`src/rtl/pipe_hazard_unit.sv`:
```
// Hazard/forwarding controller beside ID: shadow scoreboard of in-flight rd writes,
// operand forwarding mux, load-use stall and a saturating stall-cycle counter.
module pipe_hazard_unit #(
  parameter int XLEN             = 32,
  parameter int FWD_STAGES       = 3,
  parameter int LOAD_READY_STAGE = 2,
  parameter int CNT_WIDTH        = 32,
  localparam int SEL_W           = $clog2(FWD_STAGES + 1)
) (
  input  logic                       clk,
  input  logic                       rst,
  input  logic                       id_valid_i,
  input  logic                       rs1_re_i,
  input  logic                       rs2_re_i,
  input  logic [4:0]                 rs1_addr_i,
  input  logic [4:0]                 rs2_addr_i,
  input  logic                       rd_we_i,
  input  logic [4:0]                 rd_addr_i,
  input  logic                       is_load_i,
  input  logic                       flush_i,
  input  logic                       hold_i,
  input  logic [XLEN-1:0]            rs1_reg_data_i,
  input  logic [XLEN-1:0]            rs2_reg_data_i,
  input  logic [FWD_STAGES*XLEN-1:0] stage_data_i,
  output logic                       stall_o,
  output logic [SEL_W-1:0]           fwd_sel1_o,
  output logic [SEL_W-1:0]           fwd_sel2_o,
  output logic [XLEN-1:0]            rs1_data_o,
  output logic [XLEN-1:0]            rs2_data_o,
  output logic [CNT_WIDTH-1:0]       stall_cnt_o
);

  typedef struct packed {
    logic             haz;
    logic [SEL_W-1:0] sel;
    logic [XLEN-1:0]  data;
  } lookup_t;

  // Index k-1 holds the instruction currently in stage k
  logic       sb_vld_q [FWD_STAGES];
  logic [4:0] sb_rd_q  [FWD_STAGES];
  logic       sb_ld_q  [FWD_STAGES];
  logic       sb_vld_d [FWD_STAGES];
  logic [4:0] sb_rd_d  [FWD_STAGES];
  logic       sb_ld_d  [FWD_STAGES];
  logic [CNT_WIDTH-1:0] stall_cnt_q, stall_cnt_d;
  lookup_t lk1, lk2;

  function automatic lookup_t lookup(input logic re, input logic [4:0] addr,
                                     input logic [XLEN-1:0] rf);
    lookup_t r;
    int      hit_k;
    r     = '0;
    hit_k = 0;
    if (re && addr != 5'd0) begin
      r.data = rf;
      // Scan oldest to youngest so the youngest match overwrites
      for (int k = FWD_STAGES; k >= 1; k--) begin
        if (sb_vld_q[k-1] && sb_rd_q[k-1] == addr) hit_k = k;
      end
      if (hit_k != 0) begin
        if (sb_ld_q[hit_k-1] && hit_k < LOAD_READY_STAGE) begin
          r.haz = 1'b1;
        end else begin
          r.sel  = SEL_W'(hit_k);
          r.data = stage_data_i[(hit_k-1)*XLEN +: XLEN];
        end
      end
    end
    return r;
  endfunction

  always_comb begin
    lk1 = lookup(rs1_re_i, rs1_addr_i, rs1_reg_data_i);
    lk2 = lookup(rs2_re_i, rs2_addr_i, rs2_reg_data_i);
  end

  assign stall_o     = (lk1.haz | lk2.haz) & id_valid_i & ~flush_i;
  assign fwd_sel1_o  = lk1.sel;
  assign fwd_sel2_o  = lk2.sel;
  assign rs1_data_o  = lk1.data;
  assign rs2_data_o  = lk2.data;
  assign stall_cnt_o = stall_cnt_q;

  always_comb begin
    for (int k = 0; k < FWD_STAGES; k++) begin
      sb_vld_d[k] = sb_vld_q[k];
      sb_rd_d[k]  = sb_rd_q[k];
      sb_ld_d[k]  = sb_ld_q[k];
    end
    stall_cnt_d = stall_cnt_q;
    if (!hold_i) begin
      for (int k = FWD_STAGES - 1; k >= 1; k--) begin
        sb_vld_d[k] = sb_vld_q[k-1];
        sb_rd_d[k]  = sb_rd_q[k-1];
        sb_ld_d[k]  = sb_ld_q[k-1];
      end
      // A flushed or stalled ID instruction enters EX as a bubble
      sb_vld_d[0] = ~(flush_i | stall_o) & id_valid_i & rd_we_i & (rd_addr_i != 5'd0);
      sb_rd_d[0]  = rd_addr_i;
      sb_ld_d[0]  = is_load_i;
      if (stall_o && stall_cnt_q != '1) stall_cnt_d = stall_cnt_q + CNT_WIDTH'(1);
    end
  end

  always_ff @(posedge clk or negedge rst) begin
    if (!rst) begin
      for (int k = 0; k < FWD_STAGES; k++) begin
        sb_vld_q[k] <= 1'b0;
        sb_rd_q[k]  <= 5'd0;
        sb_ld_q[k]  <= 1'b0;
      end
      stall_cnt_q <= '0;
    end else begin
      for (int k = 0; k < FWD_STAGES; k++) begin
        sb_vld_q[k] <= sb_vld_d[k];
        sb_rd_q[k]  <= sb_rd_d[k];
        sb_ld_q[k]  <= sb_ld_d[k];
      end
      stall_cnt_q <= stall_cnt_d;
    end
  end

endmodule

```
`config.mk`:
```
export PLATFORM = ihp-sg13g2
export DESIGN_NAME = pipe_hazard_unit
export DESIGN_NICKNAME = d
export VERILOG_FILES = /design/src/rtl/pipe_hazard_unit.sv
export SDC_FILE = /design/constraint.sdc
export NUM_CORES = 1
export LEC_CHECK = 0
export ABC_AREA = 1
export BUFFER_PORTS_ARGS = -buffer_cell sg13g2_buf_1
export CAP_MARGIN = 20
export CORE_MARGIN = 24
export CORE_UTILIZATION = 52
export DETAILED_ROUTE_END_ITERATION = 10
export GPL_ROUTABILITY_DRIVEN = 0
export HOLD_SLACK_MARGIN = 0.08
export PLACE_DENSITY = 0.89
export SLEW_MARGIN = 20
export SYNTH_ARGS = -nofsm -noshare
export SYNTH_HDL_FRONTEND = slang
export SYNTH_SLANG_ARGS = --single-unit
export TNS_END_PERCENT = 1
```
`constraint.sdc`:
```
create_clock -name clk -period 2.9 [get_ports clk]
set_input_delay 0.435 -clock clk [delete_from_list [all_inputs] [get_ports clk]]
set_output_delay 0.435 -clock clk [all_outputs]
set_load 0.005 [all_outputs]
```
==> results of run 1 <==
==> state kept, by name, indices dropped and copies added (netlist names) <==
register and flops:
sb_rd_q 15, sb_ld_q 1, sb_vld_q 3, stall_cnt_o 32
==> where the power goes <==
part	total (W)	switching [W]	internal, W
registers	0.000974	0.0000181	0.000956
logic	0.000286	0.000167	0.000119
clock network	0.000271	0.000152	0.000120
total	0.00153	0.000337	0.00119
==> area by class of cell <==
| class | instances | area [um^2] | share of cell area [%] |
|---|---|---|---|
| clock buffers | 9 | 131 | 1.20 |
| clock inverters | 5 | 27.2 | 0.250 |
| inverters | 106 | 582 | 5.34 |
| multi-input cells | 544 | 5040 | 46.3 |
| flip-flops and latches | 51 | 2500 | 22.9 |
| repair buffers | 359 | 2610 | 24.0 |
==> worst max-delay path, cell delays in order <==
cell and delay [ns]:
buf_1 0.12, xnor2_1 0.12, nand3_1 0.12, nor3_1 0.16, buf_1 0.16, inv_1 0.14, nor2_1 0.14, nor2_1 0.19
inv_1 0.17, buf_1 0.16, buf_1 0.18, o21ai_1 0.12, buf_1 0.10
==> worst paths after layout <==
kind                              endpoint  cells after the start  slack (ns)             from
setup / recovery             rs1_data_o[3]                     13        0.17    rs1_addr_i[4]
hold / removal             stall_cnt_o[18]                      2        0.30  stall_cnt_o[18]
setup reg to reg            stall_cnt_o[9]                     15        0.65      sb_rd_q[12]
hold reg to reg            stall_cnt_o[18]                      2        0.30  stall_cnt_o[18]
max in group asynchronous  stall_cnt_o[21]                      3        1.93              rst
min in group asynchronous      sb_rd_q[11]                      1        0.51              rst
==> logic make-up (layout without fill, tap and decap cells) <==
kind of cell    count (synthesis)  after routing  share of synthesized area [%]
simple gates                  267            267                           26.2
xor+xnor                       34             34                           5.86
compound gates                243            243                           27.7
buf+inv                       145            479                           10.5
flops                          51             51                           29.7
==> Yosys cell counts <==
cell type | number | area (um^2)
xnor2_1 | 23 | 334
nand4_1 | 4 | 43.5
buf_1 | 31 | 225
nor3_2 | 6 | 98.0
nor2b_2 | 1 | 12.7
a21oi_1 | 56 | 508
dfrbpq_1 | 51 | 2500
nor2b_1 | 9 | 81.6
nor2_2 | 2 | 21.8
inv_2 | 3 | 21.8
nand2b_1 | 23 | 209
nand2_1 | 111 | 806
buf_4 | 1 | 14.5
a22oi_1 | 70 | 759
nand2_2 | 3 | 32.7
nor2_1 | 45 | 327
a221oi_1 | 1 | 14.5
buf_2 | 7 | 63.5
o21ai_1 | 116 | 1050
nor3_1 | 10 | 90.7
nand3_1 | 46 | 417
xor2_1 | 11 | 160
inv_1 | 103 | 561
and2_1 | 3 | 27.2
nor4_1 | 4 | 43.5
==> per-stage QoR <==
stage / setup slack [ns] / total power [W] / std cells / hold WS, ns / area, um^2
3_5_place_dp: 0.192 / 0.00127 / 1060 / 0.287 / 10700
3_3_place_gp: 0.305 / 0.00126 / 1060 / 0.283 / 10700
6_report: 0.165 / 0.00153 / 1074 / 0.297 / 10900
2_1_floorplan: 0.700 / 0.00111 / 740 / 0.273 / 8420
5_1_grt: 0.00495 / 0.00159 / 1074 / 0.322 / 10900
4_1_cts: 0.195 / 0.00153 / 1074 / 0.300 / 10900
==> repair_timing <==
action,in CTS,in global routing
endpoints found under the setup margin,0,7
setup buffers,0,0
gates resized for setup,0,4
==> per-layer routing <==
layer	vias to the layer above	GRT usage [%]	routed length (um)
Metal5	-	0	107
Metal3	324	19.6	13500
Metal4	10	0.424	1890
Metal2	2880	30.4	14100
Metal1	3201	-	-
==> run_results.csv, run 1 <==
group,metric,value,unit
run_status,outcome,"completed",
routing,ant_nets,0,
clock_tree,clock_latency,0.24,ns
global_routing,grt_antenna_before_repair,0,
clock_tree,cts_made_buffers,9,
worst_setup_path,crit_path_start_kind,"primary input",
global_routing,grt.total_usage,12.3,%
routing,firstDrtPassIters,5,
floorplanning,ioPinCount,285,
routing,drt_wl_total,29500,um
timing,tns,0,ns
finish,nNetsFinal,1255,
worst_setup_path,end_kind,"output port",
clock_tree,htree_levels,3,
clock_tree,cts_hold_buf,0,
worst_setup_path,worst-endpoint-arrival,2.30,ns
clock_tree,root_buffer,"buf_4",
synth,syn-cell-area,0.00842,mm^2
synth,yosysWarnings,1,
timing,max_slew_margin,84.0,%
floorplanning,initial_core_util,53.1,%
pwr,p_leak,348,nW
floorplanning,core,0.0159,mm^2
clock_tree,cts.sinks,51,
timing,period_share,94.3,%
finish,fillers,896,
finish,drive_gt1_share,2.79,%
timing,fin_skew,0.0114,ns
synth,syn_nets,924,
routing,vias,6415,
finish,syn2layout_area_growth,29.4,%
clock_tree,clockBufferDepth,2,
global_routing,grt_max_degree,9,
routing,vias_per_cell,5.97,
finish,layout_common_cells,"buf_1, o21ai_1, nand2_1",
synth,yosys.cell_types.count,25,
synth,postSynthAreaPerCell,11.4,um^2
floorplanning,die_h,175,um
worst_setup_path,cp.required,2.47,ns
synth,synth_cells,740,
routing,post_drt_wl_per_cell,27.5,um
clock_tree,cts_tree,"built",
timing,clock.fmax,366,MHz
global_routing,gr-total-overflow,0,
worst_setup_path,cp_max_fo,7,
synth,seq_area_frac_synth,29.7,%
clock_tree,path_clk_slew,0.05,ns
floorplanning,std_cell_rows,33,
placed_design,dp_hpwl,25900,um
timing,timing.final.hold_violations,0,
flow_run,maxCapViolCount,0,
timing,rsz0062_at_grt,"false",
routing,drc,0,
pwr,pwr_density_cell,141,mW/mm^2
global_routing,grt_pass1_vias,5981,
finish,final_common_cell,"buf_1",
routing,first_iter_violations,548,
floorplanning,tapCellCount,0,
synth,synth_seq_cells,51,
pwr,ir_drop,2130,uV
timing,setup_viol,0,
timing,drv_fanout,0,
global_routing,grt_pass1_wl,42600,um
finish,final_core_util,68.7,%
finish,diodes,0,
placed_design,io_buffer_count,284,
floorplanning,die_w,175,um
timing,fin_crit,2.73,ns
worst_hold_path,min_path_type,"reg2reg",
floorplanning,die_area,0.0307,mm^2
worst_setup_path,path_class,"in2out",
timing,worstMarginPinSlew,0.402,ns
timing,slew_viol_final,0,
(Power assumes the default switching activity.)
==> run 2: changes to the inputs <==
CORE_UTILIZATION = 53   (was 52)
CTS_BUF_LIST = sg13g2_buf_4   (was unset)
PLACE_DENSITY = 0.9   (was 0.89)
==> run 2 against run 1 <==
Largest power group unchanged. Combinational power is 2% higher. Power increased by 0.35%. Die area down 1.4%. Critical path type unchanged. Clock skew is 0.0024 ns lower. Setup slack gained 0.010 ns. Sequential power about the same. Cell count unchanged. Global-route usage is 0.64 points higher. Highest routed layer unchanged.
==> run_results.csv, run 2 (synthesis results as in run 1) <==
group,metric,value,unit
run_status,outcome,"completed",
global_routing,grt_max_degree,9,
global_routing,grt.total_usage,12.9,%
global_routing,gr-total-overflow,0,
floorplanning,tapCellCount,0,
floorplanning,die_w,174,um
worst_setup_path,cp_num_buf_inv,7,
routing,ant_nets,0,
clock_tree,htree_levels,3,
timing,fin_skew,0.00899,ns
timing,drv_fanout,0,
worst_setup_path,r2r_cells,15,
worst_setup_path,crit_path_start_kind,"primary input",
finish,design_area,0.0109,mm^2
worst_setup_path,rr_startpoint,"sb_rd_q[12]",
clock_tree,cts_made_buffers,9,
timing,timing.final.hold_violations,0,
worst_setup_path,cp_cell_sequence,"buf_1 > inv_1 > a21oi_1 > nand3_1 > nor3_1 > buf_1 > buf_1 > nor2_1 > inv_1 > buf_1 > a22oi_1 > o21ai_1 > buf_1",
worst_setup_path,rr_endpoint,"stall_cnt_o[9]",
routing,firstDrtPassIters,5,
finish,syn2layout_area_growth,29.4,%
worst_setup_path,cp.required,2.47,ns
timing,holdWs,0.295,ns
placed_design,io_buffer_count,284,
timing,worstMarginPinSlew,0.367,ns
worst_setup_path,critPathMaxStageDelay,0.21,ns
placed_design,place_area,0.0107,mm^2
worst_hold_path,min_path_cells,2,
timing,tns,0,ns
pwr,ir_drop,1990,uV
timing,clock.fmax,367,MHz
worst_setup_path,path_class,"in2out",
finish,final_core_util,71.7,%
routing,metal3_length,14400,um
routing,wl_metal4,1890,um
finish,fillers,844,
routing,vias_per_cell,6.11,
clock_tree,cts.sinks,51,
clock_tree,clockBufferDepth,2,
global_routing,grt_antenna_before_repair,0,
routing,drt_wl_total,30700,um
floorplanning,initial_core_util,55.4,%
finish,layout_common_cells,"buf_1, o21ai_1, nand2_1",
floorplanning,die_h,174,um
timing,max_slew_margin,85.4,%
finish,diodes,0,
floorplanning,ioPinCount,285,
finish,final_common_cell,"buf_1",
worst_hold_path,min_path_type,"reg2reg",
finish,final_cell_count_no_fill,1074,
global_routing,grt_pass1_wl,45200,um
worst_setup_path,crit_top_cell,"buf_1",
floorplanning,std_cell_rows,32,
worst_setup_path,cp-endpoint,"rs1_data_o[21]",
pwr,p_leak,308,nW
clock_tree,path_clk_slew,0.05,ns
routing,vias,6562,
routing,post_drt_wl_per_cell,28.6,um
floorplanning,die_area,0.0303,mm^2
placed_design,dp.cells,1057,
finish,register_area,0.00250,mm^2
routing,drt-metal2-wl,14300,um
timing,slew_viol_final,0,
worst_setup_path,r2r_setup_slack,0.66,ns
worst_setup_path,end_kind,"output port",
flow_run,maxCapViolCount,0,
worst_setup_path,crit_start,"rs1_addr_i[1]",
finish,largest_register_ff_count,32,
timing,setup_viol,0,
clock_tree,clock_latency,0.23,ns
finish,drive_gt1_share,2.61,%
worst_setup_path,cp_top_family,"buffers and inverters",
global_routing,grt_pass1_vias,6328,
routing,drc,0,
routing,first_iter_violations,459,
pwr,pwr_density_cell,141,mW/mm^2
clock_tree,cts_hold_buf,0,
placed_design,dp_hpwl,26800,um
timing,fin_crit,2.72,ns
worst_setup_path,worst-endpoint-arrival,2.29,ns
clock_tree,root_buffer,"buf_4",
worst_setup_path,cp_slowest_cell,"nor3_1",
finish,multi_input_area,0.00505,mm^2
finish,nNetsFinal,1255,
floorplanning,core,0.0152,mm^2
worst_setup_path,cp_max_fo,8,
worst_setup_path,cp.depth,13,
timing,period_share,93.9,%
clock_tree,cts_tree,"built",
routing,highest_layer,"Metal5",
[run 2: cell types whose count changed in the layout (fill, tap and decap cells not counted)]
| cell | previous run | this run |
|---|---|---|
| nand2_1 | 110 | 111 |
| nand2_2 | 4 | 3 |
| nor4_1 | 4 | 3 |
| nor4_2 | 0 | 1 |
| buf_2 | 5 | 3 |
| buf_1 | 354 | 356 |
[run 2: worst min-delay path by stage]
stage	from	endpoint	slack, ns
after CTS	stall_cnt_o[18]	stall_cnt_o[18]	0.30
after detailed placement	stall_cnt_o[18]	stall_cnt_o[18]	0.28
after global routing	stall_cnt_o[18]	stall_cnt_o[18]	0.32
final	stall_cnt_o[18]	stall_cnt_o[18]	0.29
after global placement	stall_cnt_o[18]	stall_cnt_o[18]	0.28
after floorplan	sb_vld_q[0]	sb_vld_q[0]	0.27
[run 2: what timing repair did]
item,4_1_cts,5_1_grt
setup buffers,0,3
gates resized for setup,0,1
setup endpoints to repair,0,31
[run 2: layer usage]
layer   track usage [%]  vias up
Metal3             21.2      324
Metal5                0        -
Metal4            0.233       14
Metal1                -     3196
Metal2             31.4     3028
[run 2: area by class of cell]
class | count | area share [%]
multi-input cells | 544 | 46.3
repair buffers | 359 | 24.0
flip-flops and latches | 51 | 22.9
inverters | 106 | 5.34
clock buffers | 9 | 1.20
clock inverters | 5 | 0.250
[run 2: per-stage QoR]
step | power [W] | setup WS, ns
2_1_floorplan | 0.00111 | 0.700
3_3_place_gp | 0.00126 | 0.294
3_5_place_dp | 0.00127 | 0.107
4_1_cts | 0.00154 | 0.0911
5_1_grt | 0.00160 | -0.0177
6_report | 0.00154 | 0.175
[run 2: tightest hold or removal path, stage by stage (launching register included)]
cell	delay (ns)
dfrbpq_1	0.19
a21oi_1	0.04
nor2b_1	0.03
[run 2: report_power, final]
group | internal, W | switching [W]
registers | 0.000956 | 0.0000187
logic | 0.000118 | 0.000173
clock network | 0.000120 | 0.000151
==> run 3: changes to the inputs <==
ABC_AREA = 0   (was 1)
PLACE_DENSITY = 0.89   (was 0.9)
==> run 3 against run 2 <==
Register-to-register slack better by 0.40 ns. Global-route usage is 0.62 points lower. Combinational power is 10% higher. Wire length is 2.0% lower. Via count is 4.1% lower. Setup slack better by 0.18 ns. Critical path type unchanged. Critical endpoint is now rs1_data_o[31].
==> run_results.csv, run 3 <==
group,metric,value,unit
global_routing,grt_antenna_before_repair,0,
pwr,ir_drop,3900,uV
routing,first_iter_violations,531,
timing,holdWs,0.296,ns
clock_tree,root_buffer,"buf_4",
routing,firstDrtPassIters,5,
clock_tree,clock_latency,0.23,ns
finish,final_cell_count_no_fill,980,
floorplanning,core,0.0162,mm^2
floorplanning,std_cell_rows,33,
placed_design,dp.cells,966,
synth,synth_top_area_cell,"dfrbpq_1",
synth,yosysMostFrequentCell,"a21oi_1",
floorplanning,ioPinCount,285,
timing,drv_fanout,0,
clock_tree,cts_setup_buffers,0,
synth,seq_area_frac_synth,28.0,%
finish,diodes,0,
finish,largest_register_ff_count,32,
synth,synth_cells,650,
clock_tree,path_clk_slew,0.05,ns
pwr,pwr_density_cell,140,mW/mm^2
timing,period_share,87.7,%
worst_setup_path,path_class,"in2out",
pwr,p_leak,348,nW
synth,synth_seq_cells,51,
synth,yosysWarnings,1,
routing,drc,0,
routing,vias,6291,
timing,setup_viol,0,
flow_run,maxCapViolCount,0,
global_routing,grt.total_usage,12.3,%
clock_tree,cts.sinks,51,
placed_design,io_buffer_count,284,
floorplanning,initial_core_util,55.1,%
timing,tns,0,ns
worst_setup_path,cp.required,2.47,ns
clock_tree,cts_made_buffers,9,
global_routing,grt_pass1_vias,6289,
finish,final_common_cell,"buf_1",
timing,worstMarginPinSlew,0.559,ns
timing,clock.fmax,393,MHz
synth,synth_commonest_cells,"a21oi_1, a221oi_1, nand3_1",
timing,fin_crit,2.54,ns
placed_design,place_area,0.0112,mm^2
worst_hold_path,min_path_type,"reg2reg",
finish,syn2layout_area_growth,26.9,%
worst_setup_path,worst-endpoint-arrival,2.11,ns
finish,nNetsFinal,1161,
finish,design_area,0.0113,mm^2
routing,vias_per_cell,6.42,
routing,ant_nets,0,
worst_setup_path,end_kind,"output port",
synth,syn_nets,834,
floorplanning,die_h,178,um
synth,synth_flop_cell,"dfrbpq_1",
timing,timing.final.hold_violations,0,
routing,post_drt_wl_per_cell,30.7,um
floorplanning,die_area,0.0316,mm^2
worst_setup_path,cp_max_fo,8,
clock_tree,htree_levels,3,
synth,synthTopCellsByArea,"dfrbpq_1, a221oi_1, a21oi_1",
timing,max_slew_margin,77.7,%
global_routing,grt_max_degree,9,
clock_tree,cts_resized,0,
clock_tree,cts_hold_buf,0,
placed_design,dp_hpwl,26000,um
run_status,outcome,"completed",
clock_tree,cts_tree,"built",
timing,slew_viol_final,0,
floorplanning,die_w,178,um
timing,fin_skew,0.00431,ns
floorplanning,tapCellCount,0,
synth,postSynthAreaPerCell,13.7,um^2
finish,layout_common_cells,"buf_1, a21oi_1, a221oi_1",
global_routing,gr-total-overflow,0,
synth,yosys.cell_types.count,32,
synth,yosysTopAreaCellShare,28.0,%
synth,syn-cell-area,0.00891,mm^2
finish,drive_gt1_share,1.73,%
global_routing,grt_pass1_wl,44300,um
clock_tree,clockBufferDepth,2,
worst_setup_path,crit_path_start_kind,"primary input",
timing,rsz0062_at_grt,"false",
routing,drt_wl_total,30100,um
## run 3: cell types whose count changed after synthesis, sizes merged, moves of 26 or more
cell and change:
nor2 -26, o21ai -92, a221oi +63, buf +31
a21o +48, inv -96, nand2 -65, a22oi -52
## run 3: path summary, 6_finish.rpt
check	slack, ns	from	end	cells past startpoint
setup / recovery	0.36	rs1_addr_i[4]	rs1_data_o[31]	9
hold / removal	0.30	stall_cnt_o[20]	stall_cnt_o[20]	1
setup reg to reg	1.06	sb_rd_q[12]	stall_cnt_o[19]	9
hold reg to reg	0.30	stall_cnt_o[20]	stall_cnt_o[20]	1
max in group asynchronous	1.75	rst	stall_cnt_o[12]	4
min in group asynchronous	0.41	rst	sb_rd_q[13]	1
## run 3: metrics by stage
step	total power [W]	worst slack, ns	util [%]
after floorplan	0.00117	1.03	-
after global placement	0.00132	0.392	69.0
after detailed placement	0.00133	0.352	69.0
after CTS	0.00159	0.344	70.0
after global routing	0.00165	0.186	70.0
final	0.00159	0.357	70.0
## run 3: power by group
part | total [W] | internal, W | switching (W)
logic | 0.000320 | 0.000150 | 0.000170
registers | 0.00100 | 0.000973 | 0.0000283
clock network | 0.000267 | 0.000120 | 0.000147
total | 0.00159 | 0.00124 | 0.000345
## run 3: critical path, stage by stage
cell,delay [ns]
buf_1,0.11
xor2_1,0.12
nor4_1,0.23
and3_1,0.29
or3_1,0.14
a21oi_1,0.32
buf_1,0.22
a21o_1,0.15
buf_1,0.10
## run 3: logic make-up (layout without fill, tap and decap cells)
family                    Yosys count  count (layout)  synth area share, %
muxes                              17              17                 3.46
xor gates and xnor gates           59              59                 9.61
AOI/OAI and AO/OA                 225             225                 29.1
DFF                                51              51                 28.0
buffers and inverters              80             410                 7.15
and+or+nand+nor                   218             218                 22.6
## run 3: layout make-up
type | count | area [um^2]
Clock buffer | 9 | 131
Clock inverter | 5 | 27.2
Fill cell | 844 | 4860
Inverter | 10 | 54.4
Multi-Input combinational cell | 519 | 5780
Sequential cell | 51 | 2500
Timing Repair Buffer | 386 | 2820
## run 3: layer usage
metal   track usage (%)  share of wire, %  wire, um
Metal3             20.8                49     14700
Metal4            0.303               4.3      1310
Metal5                0              0.18        55
Metal2             29.0                47     14000
